**config.mk**
```make
export PLATFORM = ihp-sg13g2
export DESIGN_NAME = pipeline_delay_line
export DESIGN_NICKNAME = d
export VERILOG_FILES = /design/src/rtl/pipeline_delay_line.sv
export SDC_FILE = /design/constraint.sdc
export NUM_CORES = 1
export LEC_CHECK = 0
export BUFFER_PORTS_ARGS = -buffer_cell sg13g2_buf_2
export CAP_MARGIN = 40
export CORE_AREA = 22 22 137 140
export CTS_CLUSTER_SIZE = 7
export DETAILED_ROUTE_END_ITERATION = 8
export DIE_AREA = 0 0 159 162
export PLACE_DENSITY = 0.8
export SYNTH_ARGS = -nofsm -noshare
export SYNTH_HDL_FRONTEND = slang
export SYNTH_SLANG_ARGS = --single-unit
```
**constraint.sdc**
```tcl
create_clock -name clock -period 1.84 [get_ports clock]
set_input_delay 0.184 -clock clock [delete_from_list [all_inputs] [get_ports clock]]
set_output_delay 0.184 -clock clock [all_outputs]
set_load 0.02 [all_outputs]
```
**src/rtl/pipeline_delay_line.sv**
```systemverilog
// pipeline_delay_line
// Stallable delay line with a runtime-selectable tap (1..DEPTH stages).
// Each stage carries {valid, data}. The output tap is chosen by delay_q.
// The output is masked until the line has advanced delay_q times since the
// last clear (reset, flush or delay reload), so stale words never leak out.
module pipeline_delay_line #(
    parameter int WIDTH = 1,
    parameter int DEPTH = 32,
    parameter int DW    = 6
) (
    input  logic             clock,
    input  logic             reset,
    input  logic             enable,
    input  logic             flush,
    input  logic             delay_load,
    input  logic [DW-1:0]    delay,
    input  logic             in_valid,
    input  logic [WIDTH-1:0] in,
    output logic             out_valid,
    output logic [WIDTH-1:0] out,
    output logic             primed,
    output logic [DW-1:0]    fill_count
);

    localparam logic [DW-1:0] DEPTH_W = DW'(DEPTH);

    // Stage k lives at index k, so the tap index equals the delay in stages.
    logic [DEPTH:1]            stage_vld;
    logic [DEPTH:1][WIDTH-1:0] stage_dat;
    logic [DW-1:0]             delay_q;
    logic [DW-1:0]             delay_clamped;
    logic                      sel_vld;
    logic [WIDTH-1:0]          sel_dat;

    // Clamp the requested delay into the legal range 1..DEPTH.
    always_comb begin
        delay_clamped = delay;
        if (delay == '0)
            delay_clamped = DW'(1);
        else if (delay > DEPTH_W)
            delay_clamped = DEPTH_W;
    end

    // Shift register: clear on reset/flush, shift one stage per enabled edge.
    always_ff @(posedge clock) begin
        if (!reset || flush) begin
            stage_vld <= '0;
            stage_dat <= '0;
        end else if (enable) begin
            stage_vld <= {stage_vld[DEPTH-1:1], in_valid};
            stage_dat <= {stage_dat[DEPTH-1:1], in};
        end
    end

    // Programmed delay: survives flush, returns to DEPTH on reset.
    always_ff @(posedge clock) begin
        if (!reset)
            delay_q <= DEPTH_W;
        else if (!flush && delay_load)
            delay_q <= delay_clamped;
    end

    // Advances since last clear; a reload restarts the count (counting this
    // edge if it also shifts). Saturates at DEPTH.
    always_ff @(posedge clock) begin
        if (!reset || flush)
            fill_count <= '0;
        else if (delay_load)
            fill_count <= enable ? DW'(1) : '0;
        else if (enable && fill_count != DEPTH_W)
            fill_count <= fill_count + 1'b1;
    end

    // Output tap select; delay_q is always 1..DEPTH after reset.
    always_comb begin
        sel_vld = 1'b0;
        sel_dat = '0;
        for (int k = 1; k <= DEPTH; k++) begin
            if (delay_q == DW'(k)) begin
                sel_vld = stage_vld[k];
                sel_dat = stage_dat[k];
            end
        end
    end

    assign primed    = (fill_count >= delay_q);
    assign out_valid = primed & sel_vld;
    assign out       = out_valid ? sel_dat : '0;

endmodule

```
==> metrics.txt, run 1 <==
status=finished with violations; violated checks=max-fanout violations; CTS tree=done; fill cell total of the finished layout=662; top-area cell type share of the netlist area=0.480; FF+latch count, synth=76; number of standard cells in the final layout excluding fillers=640; initial antenna violation count=0; number of I/O port buffers=21; critical path data arrival time=1580 ps; Placement Rows=31; clock network power share=0.313; register area=0.00373 mm²; Initial Util=0.577; drt first pass iters=4; post-route clock period utilization=0.958; DRC violations left=0; final slew viol count=0; pin count of the biggest net entering global routing=17; start-to-end type of the worst setup path=reg -> out; core area=0.0134 mm²; Hold/Removal Path Class=in -> reg; leakage dissipation=320 nW; H-tree level count=4; worst reg2reg path startpoint=fill_count[1]; Clock Latency Late Sink=340 ps; vias after detailed routing=3,722; final weighted congestion in routability-driven placement=0.472; sum of net half-perimeters after detailed placement=10,500 µm; R2R Setup Slk=840 ps; peak supply drop=6.73 mV; warning count from the yosys run=1; min cycle time layout=1760 ps; Power Internal=2.98 mW; die extent in y=162 µm; cts bufs inserted=17; Tapcells=0; Metal3 WL=5460 µm; number of placed instances, taps included=615; GRT Residual Overflow=0; logic depth of the worst register-to-register path=5; pins over their fanout limit=1; clk buf depth=2; worst path required time=1660 ps; RSZ-0062 raised after global routing=yes; hold path depth=3; IO Count=22; share of total power in sequential cells=0.639; Metal2 layer wirelength in the final routing=7770 µm; iteration-0 DRC count of the detailed router=224; power density relative to cell area=390 mW/mm²; critical path capture point type=output pin; Setup violations, final=0; count of different cell masters after synthesis=31; antenna cell count=0; area of the multi-input gates=0.00349 mm²; worst clock skew=3.08 ps; die area=0.0258 mm²; crit path launch=delay_q[3]; global-route wire length before repair=22,100 µm; Nets=651; vias in the first global route=3,608; cell area after synthesis=0.00776 mm²; share of cells above drive strength 1=0.0969; total negative slack=0 ps; sequential cell area fraction in the yosys report=0.480; top cells by area, synth=sg13g2_dfrbpq_1 (48%), sg13g2_a21oi_1 (8.8%), sg13g2_nand2b_1 (8.6%); Worst Setup Start Kind=flop; library cell used as clock root buffer=sg13g2_buf_4; Net Sw Frac=0.154; clock sinks=76; Reg-to-Reg End=fill_count[5]; antenna-violating nets left=0; average routed wire per standard cell=21.6 µm; most common cell after layout, fill and taps aside=sg13g2_tiehi; mean cell area of the mapped netlist=15.5 µm²; critical-path maximum fanout=7; Area growth syn-to-layout=16.4%; Metal4 wirelength from detailed routing=566 µm; total global routing track utilization=0.0746; peak clock frequency supported by timing=567 MHz; net switching power figure=0.542 mW; Rel. slew slack=0.911; biggest area consumer among synthesized cells=sg13g2_dfrbpq_1; dominant synthesized flop cell=sg13g2_dfrbpq_1; combinational group share of total power=0.048; horizontal extent of the die=159 µm; total wire length after detailed routing=13,800 µm; Clock transition at path regs=40 ps; Worst Max-Slew Pin Slew=224 ps; drt via density=5.82; top library cells by usage in the layout, fill and taps aside=sg13g2_tiehi (76), sg13g2_a21oi_1 (75), sg13g2_nand2_1 (75), sg13g2_nand2b_1 (74), sg13g2_dfrbpq_1 (70); endpoint of the most critical setup path=out; # Max-Cap Violations=0; post-layout util=0.672; instance count of the mapped netlist=502; final hold violation count=0
state kept, by name, summed over array words and instances (netlist names):
signal      cells
stage_dat      32
stage_vld      32
delay_q         6
fill_count      6
worst max-delay path, cell delays in order (launching register included):
cell	delay [ps]
sg13g2_dfrbpq_2	230
sg13g2_buf_1	160
sg13g2_mux2_1	210
sg13g2_and3_1	100
sg13g2_a21o_1	100
sg13g2_a22oi_1	90
sg13g2_nand4_1	120
sg13g2_and3_2	140
sg13g2_buf_8	90
logic make-up (layout without fill, tap and decap cells):
| kind of cell | count (synthesis) | in the layout | synth area share |
|---|---|---|---|
| other | 1 | 76 | 0.000935 |
| and+or+nand+nor | 239 | 239 | 0.267 |
| AOI/OAI and AO/OA | 118 | 118 | 0.147 |
| DFF | 76 | 76 | 0.480 |
| xor gates and xnor gates | 5 | 5 | 0.00935 |
| buffers and inverters | 52 | 115 | 0.0704 |
| muxes | 11 | 11 | 0.0257 |
synth_stat cells, types with 10 or more instances:
library cell     number
sg13g2_a22oi_1       15
sg13g2_buf_1         26
sg13g2_a21oi_1       75
sg13g2_o21ai_1       19
sg13g2_nor2b_1       21
sg13g2_mux2_1        11
sg13g2_nand2b_1      74
sg13g2_nand2_1       75
sg13g2_nand3_1       10
sg13g2_dfrbpq_1      76
sg13g2_nor3_1        12
sg13g2_nor2_1        12
metal layers:
| layer | vias up | track usage | share of wire |
|---|---|---|---|
| Metal1 | 1949 | - | - |
| Metal2 | 1653 | 0.209 | 0.56 |
| Metal3 | 120 | 0.102 | 0.40 |
| Metal4 | 0 | 0.00126 | 0.041 |
| Metal5 | - | 0 | 0 |
timing repair:
action | CTS | global route
hold buffers | 0 | 2
pin swaps | 0 | 7
resized for setup | 5 | 26
endpoints found under the setup margin | 2 | 2
endpoints found under the hold margin | 0 | 2
setup buffers | 0 | 2
power by group through the flow:
stage,registers (mW),clock network [mW],logic [mW]
6_report,2.25,1.10,0.168
5_1_grt,2.25,1.19,0.184
4_1_cts,2.25,1.12,0.156
3_5_place_dp,2.27,0,0.155
3_3_place_gp,2.27,0,0.152
2_1_floorplan,2.27,0,0.127
through the flow:
stage                     setup slack [ps]  total power [mW]  hold WS, ps  cell area (µm²)
after floorplan                        613              2.39          281             8310
after global placement                 356              2.42          301             8440
after detailed placement               319              2.42          305             8440
after CTS                             7.56              3.52         9.49             8860
after global routing                 -31.3              3.62         12.9             9030
final                                 77.6              3.52         23.8             9030
worst min-delay path by stage:
stage | end | startpoint | slack (ps)
after detailed placement | stage_dat[26] | stage_dat[25] | 300
final | stage_vld[1] | in_valid | 20
after floorplan | stage_vld[32] | stage_vld[32] | 280
after global routing | fill_count[4] | delay_load | 10
after CTS | stage_dat[0] | in | 9
after global placement | stage_dat[6] | stage_dat[5] | 300
final cells by class:
class,count,area share
multi-input cells,373,0.386
flip-flops and latches,76,0.413
clock buffers,17,0.0434
tie cells,76,0.0611
repair buffers,84,0.0872
clock inverters,4,0.00241
inverters,10,0.00623
Note: power is estimated with default switching activity, not from simulation.
==> inputs of run 2 (changes only) <==
--- a/config.mk
+++ b/config.mk
@@ -11,7 +11,7 @@
 export CTS_CLUSTER_SIZE = 7
 export DETAILED_ROUTE_END_ITERATION = 8
 export DIE_AREA = 0 0 159 162
-export PLACE_DENSITY = 0.8
+export PLACE_DENSITY = 0.77
 export SYNTH_ARGS = -nofsm -noshare
 export SYNTH_HDL_FRONTEND = slang
 export SYNTH_SLANG_ARGS = --single-unit
==> metrics.txt, run 2 (same netlist as run 1, synthesis figures left out) <==
violated checks=max-fanout violations; GRT Residual Overflow=0; end point of the worst hold path=stage_vld[1]; DRC violations left=0; Worst Setup Start Kind=flop; final slew viol count=0; most common cell after layout, fill and taps aside=sg13g2_tiehi; start-to-end type of the worst setup path=reg -> out; iteration-0 DRC count of the detailed router=219; die extent in y=162 µm; Final Cell Area=0.00901 mm²; CTS tree=done; status=finished with violations; number of I/O port buffers=21; core area=0.0134 mm²; clock sinks=76; Nets=650; worst reg2reg path startpoint=fill_count[1]; peak clock frequency supported by timing=551 MHz; Clock transition at path regs=30 ps; initial antenna violation count=0; cts bufs inserted=17; top library cells by usage in the layout, fill and taps aside=sg13g2_tiehi (76), sg13g2_a21oi_1 (75), sg13g2_nand2_1 (75), sg13g2_nand2b_1 (74), sg13g2_dfrbpq_1 (70); average routed wire per standard cell=21.8 µm; power density relative to cell area=390 mW/mm²; horizontal extent of the die=159 µm; hold-fix buffer count after cts=0; pins over their fanout limit=1; Setup violations, final=0; pin count of the biggest net entering global routing=17; Tapcells=0; Worst Max-Slew Pin Slew=223 ps; IO Count=22; total wire length after detailed routing=14,000 µm; Top cell by count, worst path=sg13g2_buf_8; hold path depth=3; critical path data arrival time=1630 ps; # Max-Cap Violations=0; Rel. slew slack=0.911; final weighted congestion in routability-driven placement=0.464; clk buf depth=2; die area=0.0258 mm²; worst path required time=1660 ps; Hold/Removal Path Class=in -> reg; crit path launch=delay_q[4]; min cycle time layout=1820 ps; RSZ-0062 raised after global routing=yes; vias in the first global route=3,687; crit-path cells=buf_8 -> mux2_1 -> a22oi_1 -> a21oi_1 -> a221oi_1 -> nand4_1 -> and3_1 -> buf_8; Clock Latency Late Sink=340 ps; peak supply drop=13.2 mV; antenna-violating nets left=0; logic depth of the worst register-to-register path=5; drt first pass iters=4; Initial Util=0.577; worst hold start=in_valid; Reg-to-Reg End=fill_count[5]; critical path capture point type=output pin; slowest stage cell, crit path=sg13g2_nand4_1; placement-stage cell area=0.00843 mm²; leakage dissipation=322 nW; vias after detailed routing=3,684; antenna cell count=0; Placement Rows=31; Top Registers=stage_dat (32), stage_vld (32); drt via density=5.77; total global routing track utilization=0.0753; share of cells above drive strength 1=0.0955; final hold violation count=0; CP peak stage delay=230 ps; library cell used as clock root buffer=sg13g2_buf_4; post-route clock period utilization=0.987; Area growth syn-to-layout=16.0%; post-layout util=0.670; sum of net half-perimeters after detailed placement=10,700 µm; global-route wire length before repair=22,500 µm; worst clock skew=3.92 ps; H-tree level count=4; R2R Setup Slk=860 ps; critical-path maximum fanout=6
## run 2: final cells by class
cell class	instances	area, µm²
repair buffers	83	762
multi-input cells	373	3490
flip-flops and latches	76	3730
fillers	663	4440
inverters	10	56.2
clock inverters	4	21.8
tie cells	76	552
clock buffers	17	392
## run 2: layer usage
metal	wire, µm	vias to the layer above	part of all wire	global-route usage
Metal1	-	1952	-	-
Metal4	463	0	0.033	0
Metal3	5550	98	0.40	0.109
Metal5	0	-	0	0
Metal2	7940	1634	0.57	0.205
## run 2: metrics by stage
stage          hold WS (ps)  setup TNS (ps)  worst slack, ps  power, mW  instances
2_1_floorplan           281               0              613       2.39        577
3_3_place_gp            296               0              346       2.42        613
3_5_place_dp            306               0              280       2.42        613
4_1_cts                8.80               0            0.352       3.52        634
5_1_grt                10.0            -125            -80.8       3.62        639
6_report               25.3               0             23.8       3.51        639
## run 2: worst max-delay path, delay by kind of cell, from the launching register on
kind,cells,cell delay (ps)
mux,1,160
flops,1,210
compound gates,3,360
buf+inv,2,170
simple gates,2,400
## run 2: how the worst max path moves through the flow
stage | end | slack, ps | depth (start not counted)
CTS | out | 0.4 | 9
detailed placement | out | 280 | 8
global route | out | -80 | 8
floorplan | out | 610 | 6
global placement | out | 350 | 8
finish | out | 20 | 8
## run 2: power breakdown
group | internal (mW) | switching (mW) | total, mW
Clock | 0.662 | 0.437 | 1.10
Sequential | 2.24 | 0.00646 | 2.25
Combinational | 0.0734 | 0.0959 | 0.169
Total | 2.98 | 0.539 | 3.51
## run 2: repair_timing
action	4_1_cts	5_1_grt
resized for setup	7	23
pin swaps	2	7
endpoints found under the hold margin	0	0
setup endpoints to repair	2	2
setup buffers	0	5
==> inputs of run 3 (changes only) <==
--- a/config.mk
+++ b/config.mk
@@ -7,11 +7,11 @@
 export LEC_CHECK = 0
 export BUFFER_PORTS_ARGS = -buffer_cell sg13g2_buf_2
 export CAP_MARGIN = 40
-export CORE_AREA = 22 22 137 140
+export CORE_AREA = 22 22 166 169
+export CTS_CLUSTER_DIAMETER = 200
 export CTS_CLUSTER_SIZE = 7
 export DETAILED_ROUTE_END_ITERATION = 8
-export DIE_AREA = 0 0 159 162
-export PLACE_DENSITY = 0.77
+export DIE_AREA = 0 0 188 191
 export SYNTH_ARGS = -nofsm -noshare
 export SYNTH_HDL_FRONTEND = slang
 export SYNTH_SLANG_ARGS = --single-unit
==> metrics.txt, run 3 (same netlist as run 1, synthesis figures left out) <==
status=finished with violations; violated checks=max-fanout violations; worst reg2reg path startpoint=fill_count[1]; H-tree level count=4; Clock transition at path regs=30 ps; Placement Rows=38; Metal2 layer wirelength in the final routing=8260 µm; # Max-Cap Violations=0; critical path capture point type=output pin; register area=0.00373 mm²; Top Registers=stage_dat (32), stage_vld (32); net switching power figure=0.663 mW; critical-path maximum fanout=7; post-layout util=0.456; share of total power in sequential cells=0.525; library cell used as clock root buffer=sg13g2_buf_8; end point of the worst hold path=delay_q[5]; Setup violations, final=0; initial antenna violation count=0; share of cells above drive strength 1=0.0950; final hold violation count=0; Clock Latency Late Sink=300 ps; critical path data arrival time=1590 ps; logic depth of the worst register-to-register path=5; Net Sw Frac=0.155; antenna cell count=0; worst-case hold slack=58.7 ps; core area=0.0206 mm²; cts bufs inserted=17; worst path required time=1660 ps; Worst Setup Start Kind=flop; drt via density=5.71; total wire length after detailed routing=14,700 µm; pin count of the biggest net entering global routing=17; worst clock skew=14.7 ps; average routed wire per standard cell=22.9 µm; global-route wire length before repair=23,300 µm; most common cell after layout, fill and taps aside=sg13g2_tiehi; antenna-violating nets left=0; pre-CTS worst setup slack=293 ps; drt first pass iters=4; top library cells by usage in the layout, fill and taps aside=sg13g2_tiehi (76), sg13g2_a21oi_1 (75), sg13g2_nand2_1 (75), sg13g2_nand2b_1 (74), sg13g2_dfrbpq_1 (70); Rel. slew slack=0.915; final slew viol count=0; Power Internal=3.62 mW; CTS tree=done; Nets=653; number of I/O port buffers=21; vias after detailed routing=3,669; pins over their fanout limit=1; peak supply drop=9.56 mV; Metal4 wirelength from detailed routing=562 µm; power density relative to cell area=456 mW/mm²; horizontal extent of the die=188 µm; R2R Setup Slk=850 ps; DRC violations left=0; min cycle time layout=1770 ps; Initial Util=0.377; Final Cell Area=0.00941 mm²; post-route worst setup slack=66.3 ps; total global routing track utilization=0.0561; peak clock frequency supported by timing=564 MHz; leakage dissipation=743 nW; iteration-0 DRC count of the detailed router=171; combinational group share of total power=0.039; GRT Residual Overflow=0; Tapcells=0; sum of net half-perimeters after detailed placement=11,100 µm; start-to-end type of the worst setup path=reg -> out; Reg-to-Reg End=fill_count[5]; fill cell total of the finished layout=1,246; placement-stage cell area=0.00845 mm²; vias in the first global route=3,672; area of the multi-input gates=0.00350 mm²; hold path depth=2; clk buf depth=2; Hold/Removal Path Class=in -> reg; Worst Max-Slew Pin Slew=213 ps; IO Count=22; final weighted congestion in routability-driven placement=0.503; clock sinks=76; post-route clock period utilization=0.964; clock network power share=0.436; worst hold start=reset; die extent in y=191 µm; Area growth syn-to-layout=21.2%; Metal3 WL=5850 µm; total negative slack=0 ps; die area=0.0359 mm²
[run 3: metal layers]
metal	share of wire	vias up	GRT usage
Metal5	0	-	0
Metal4	0.038	0	0.00113
Metal1	-	1967	-
Metal2	0.56	1606	0.148
Metal3	0.40	96	0.0836
[run 3: area by class of cell]
class | instances | area share
sequential | 76 | 0.397
inverter | 10 | 0.00598
timing repair buffer | 86 | 0.0847
tie | 76 | 0.0586
multi-input combinational | 373 | 0.372
clock inverter | 4 | 0.00231
clock buffer | 17 | 0.0797
[run 3: what timing repair did]
| action | in CTS | in global routing |
|---|---|---|
| pin swaps | 1 | 7 |
| resized for setup | 3 | 27 |
| setup buffers | 1 | 4 |
| hold buffers | 0 | 0 |
| endpoints found under the hold margin | 0 | 0 |
| endpoints found under the setup margin | 2 | 2 |
[run 3: how the worst max path moves through the flow]
stage          end  depth (start not counted)  slack (ps)     startpoint
2_1_floorplan  out                          6         610  fill_count[1]
3_3_place_gp   out                          8         290     delay_q[0]
3_5_place_dp   out                          9         290     delay_q[2]
4_1_cts        out                          8          30     delay_q[1]
5_1_grt        out                          9         -40     delay_q[2]
6_report       out                          9          70     delay_q[2]
[run 3: stage by stage]
stage          power, mW  cells
3_5_place_dp        2.42    616
5_1_grt             4.41    642
3_3_place_gp        2.42    616
6_report            4.29    642
4_1_cts             4.30    638
2_1_floorplan       2.39    577
[run 3: worst max-delay path, cell delays in order (launching register included)]
cell	delay (ps)
sg13g2_dfrbpq_2	210
sg13g2_buf_2	120
sg13g2_and2_1	110
sg13g2_a22oi_1	110
sg13g2_o21ai_1	80
sg13g2_a221oi_1	170
sg13g2_nand4_1	190
sg13g2_buf_2	130
sg13g2_and3_1	100
sg13g2_buf_8	80
[run 3: power groups by stage]
stage	clock network [mW]	logic (mW)	registers [mW]
finish	1.87	0.169	2.25
floorplan	0	0.127	2.27
CTS	1.90	0.156	2.25
detailed placement	0	0.155	2.27
global placement	0	0.154	2.27
global route	1.97	0.186	2.25
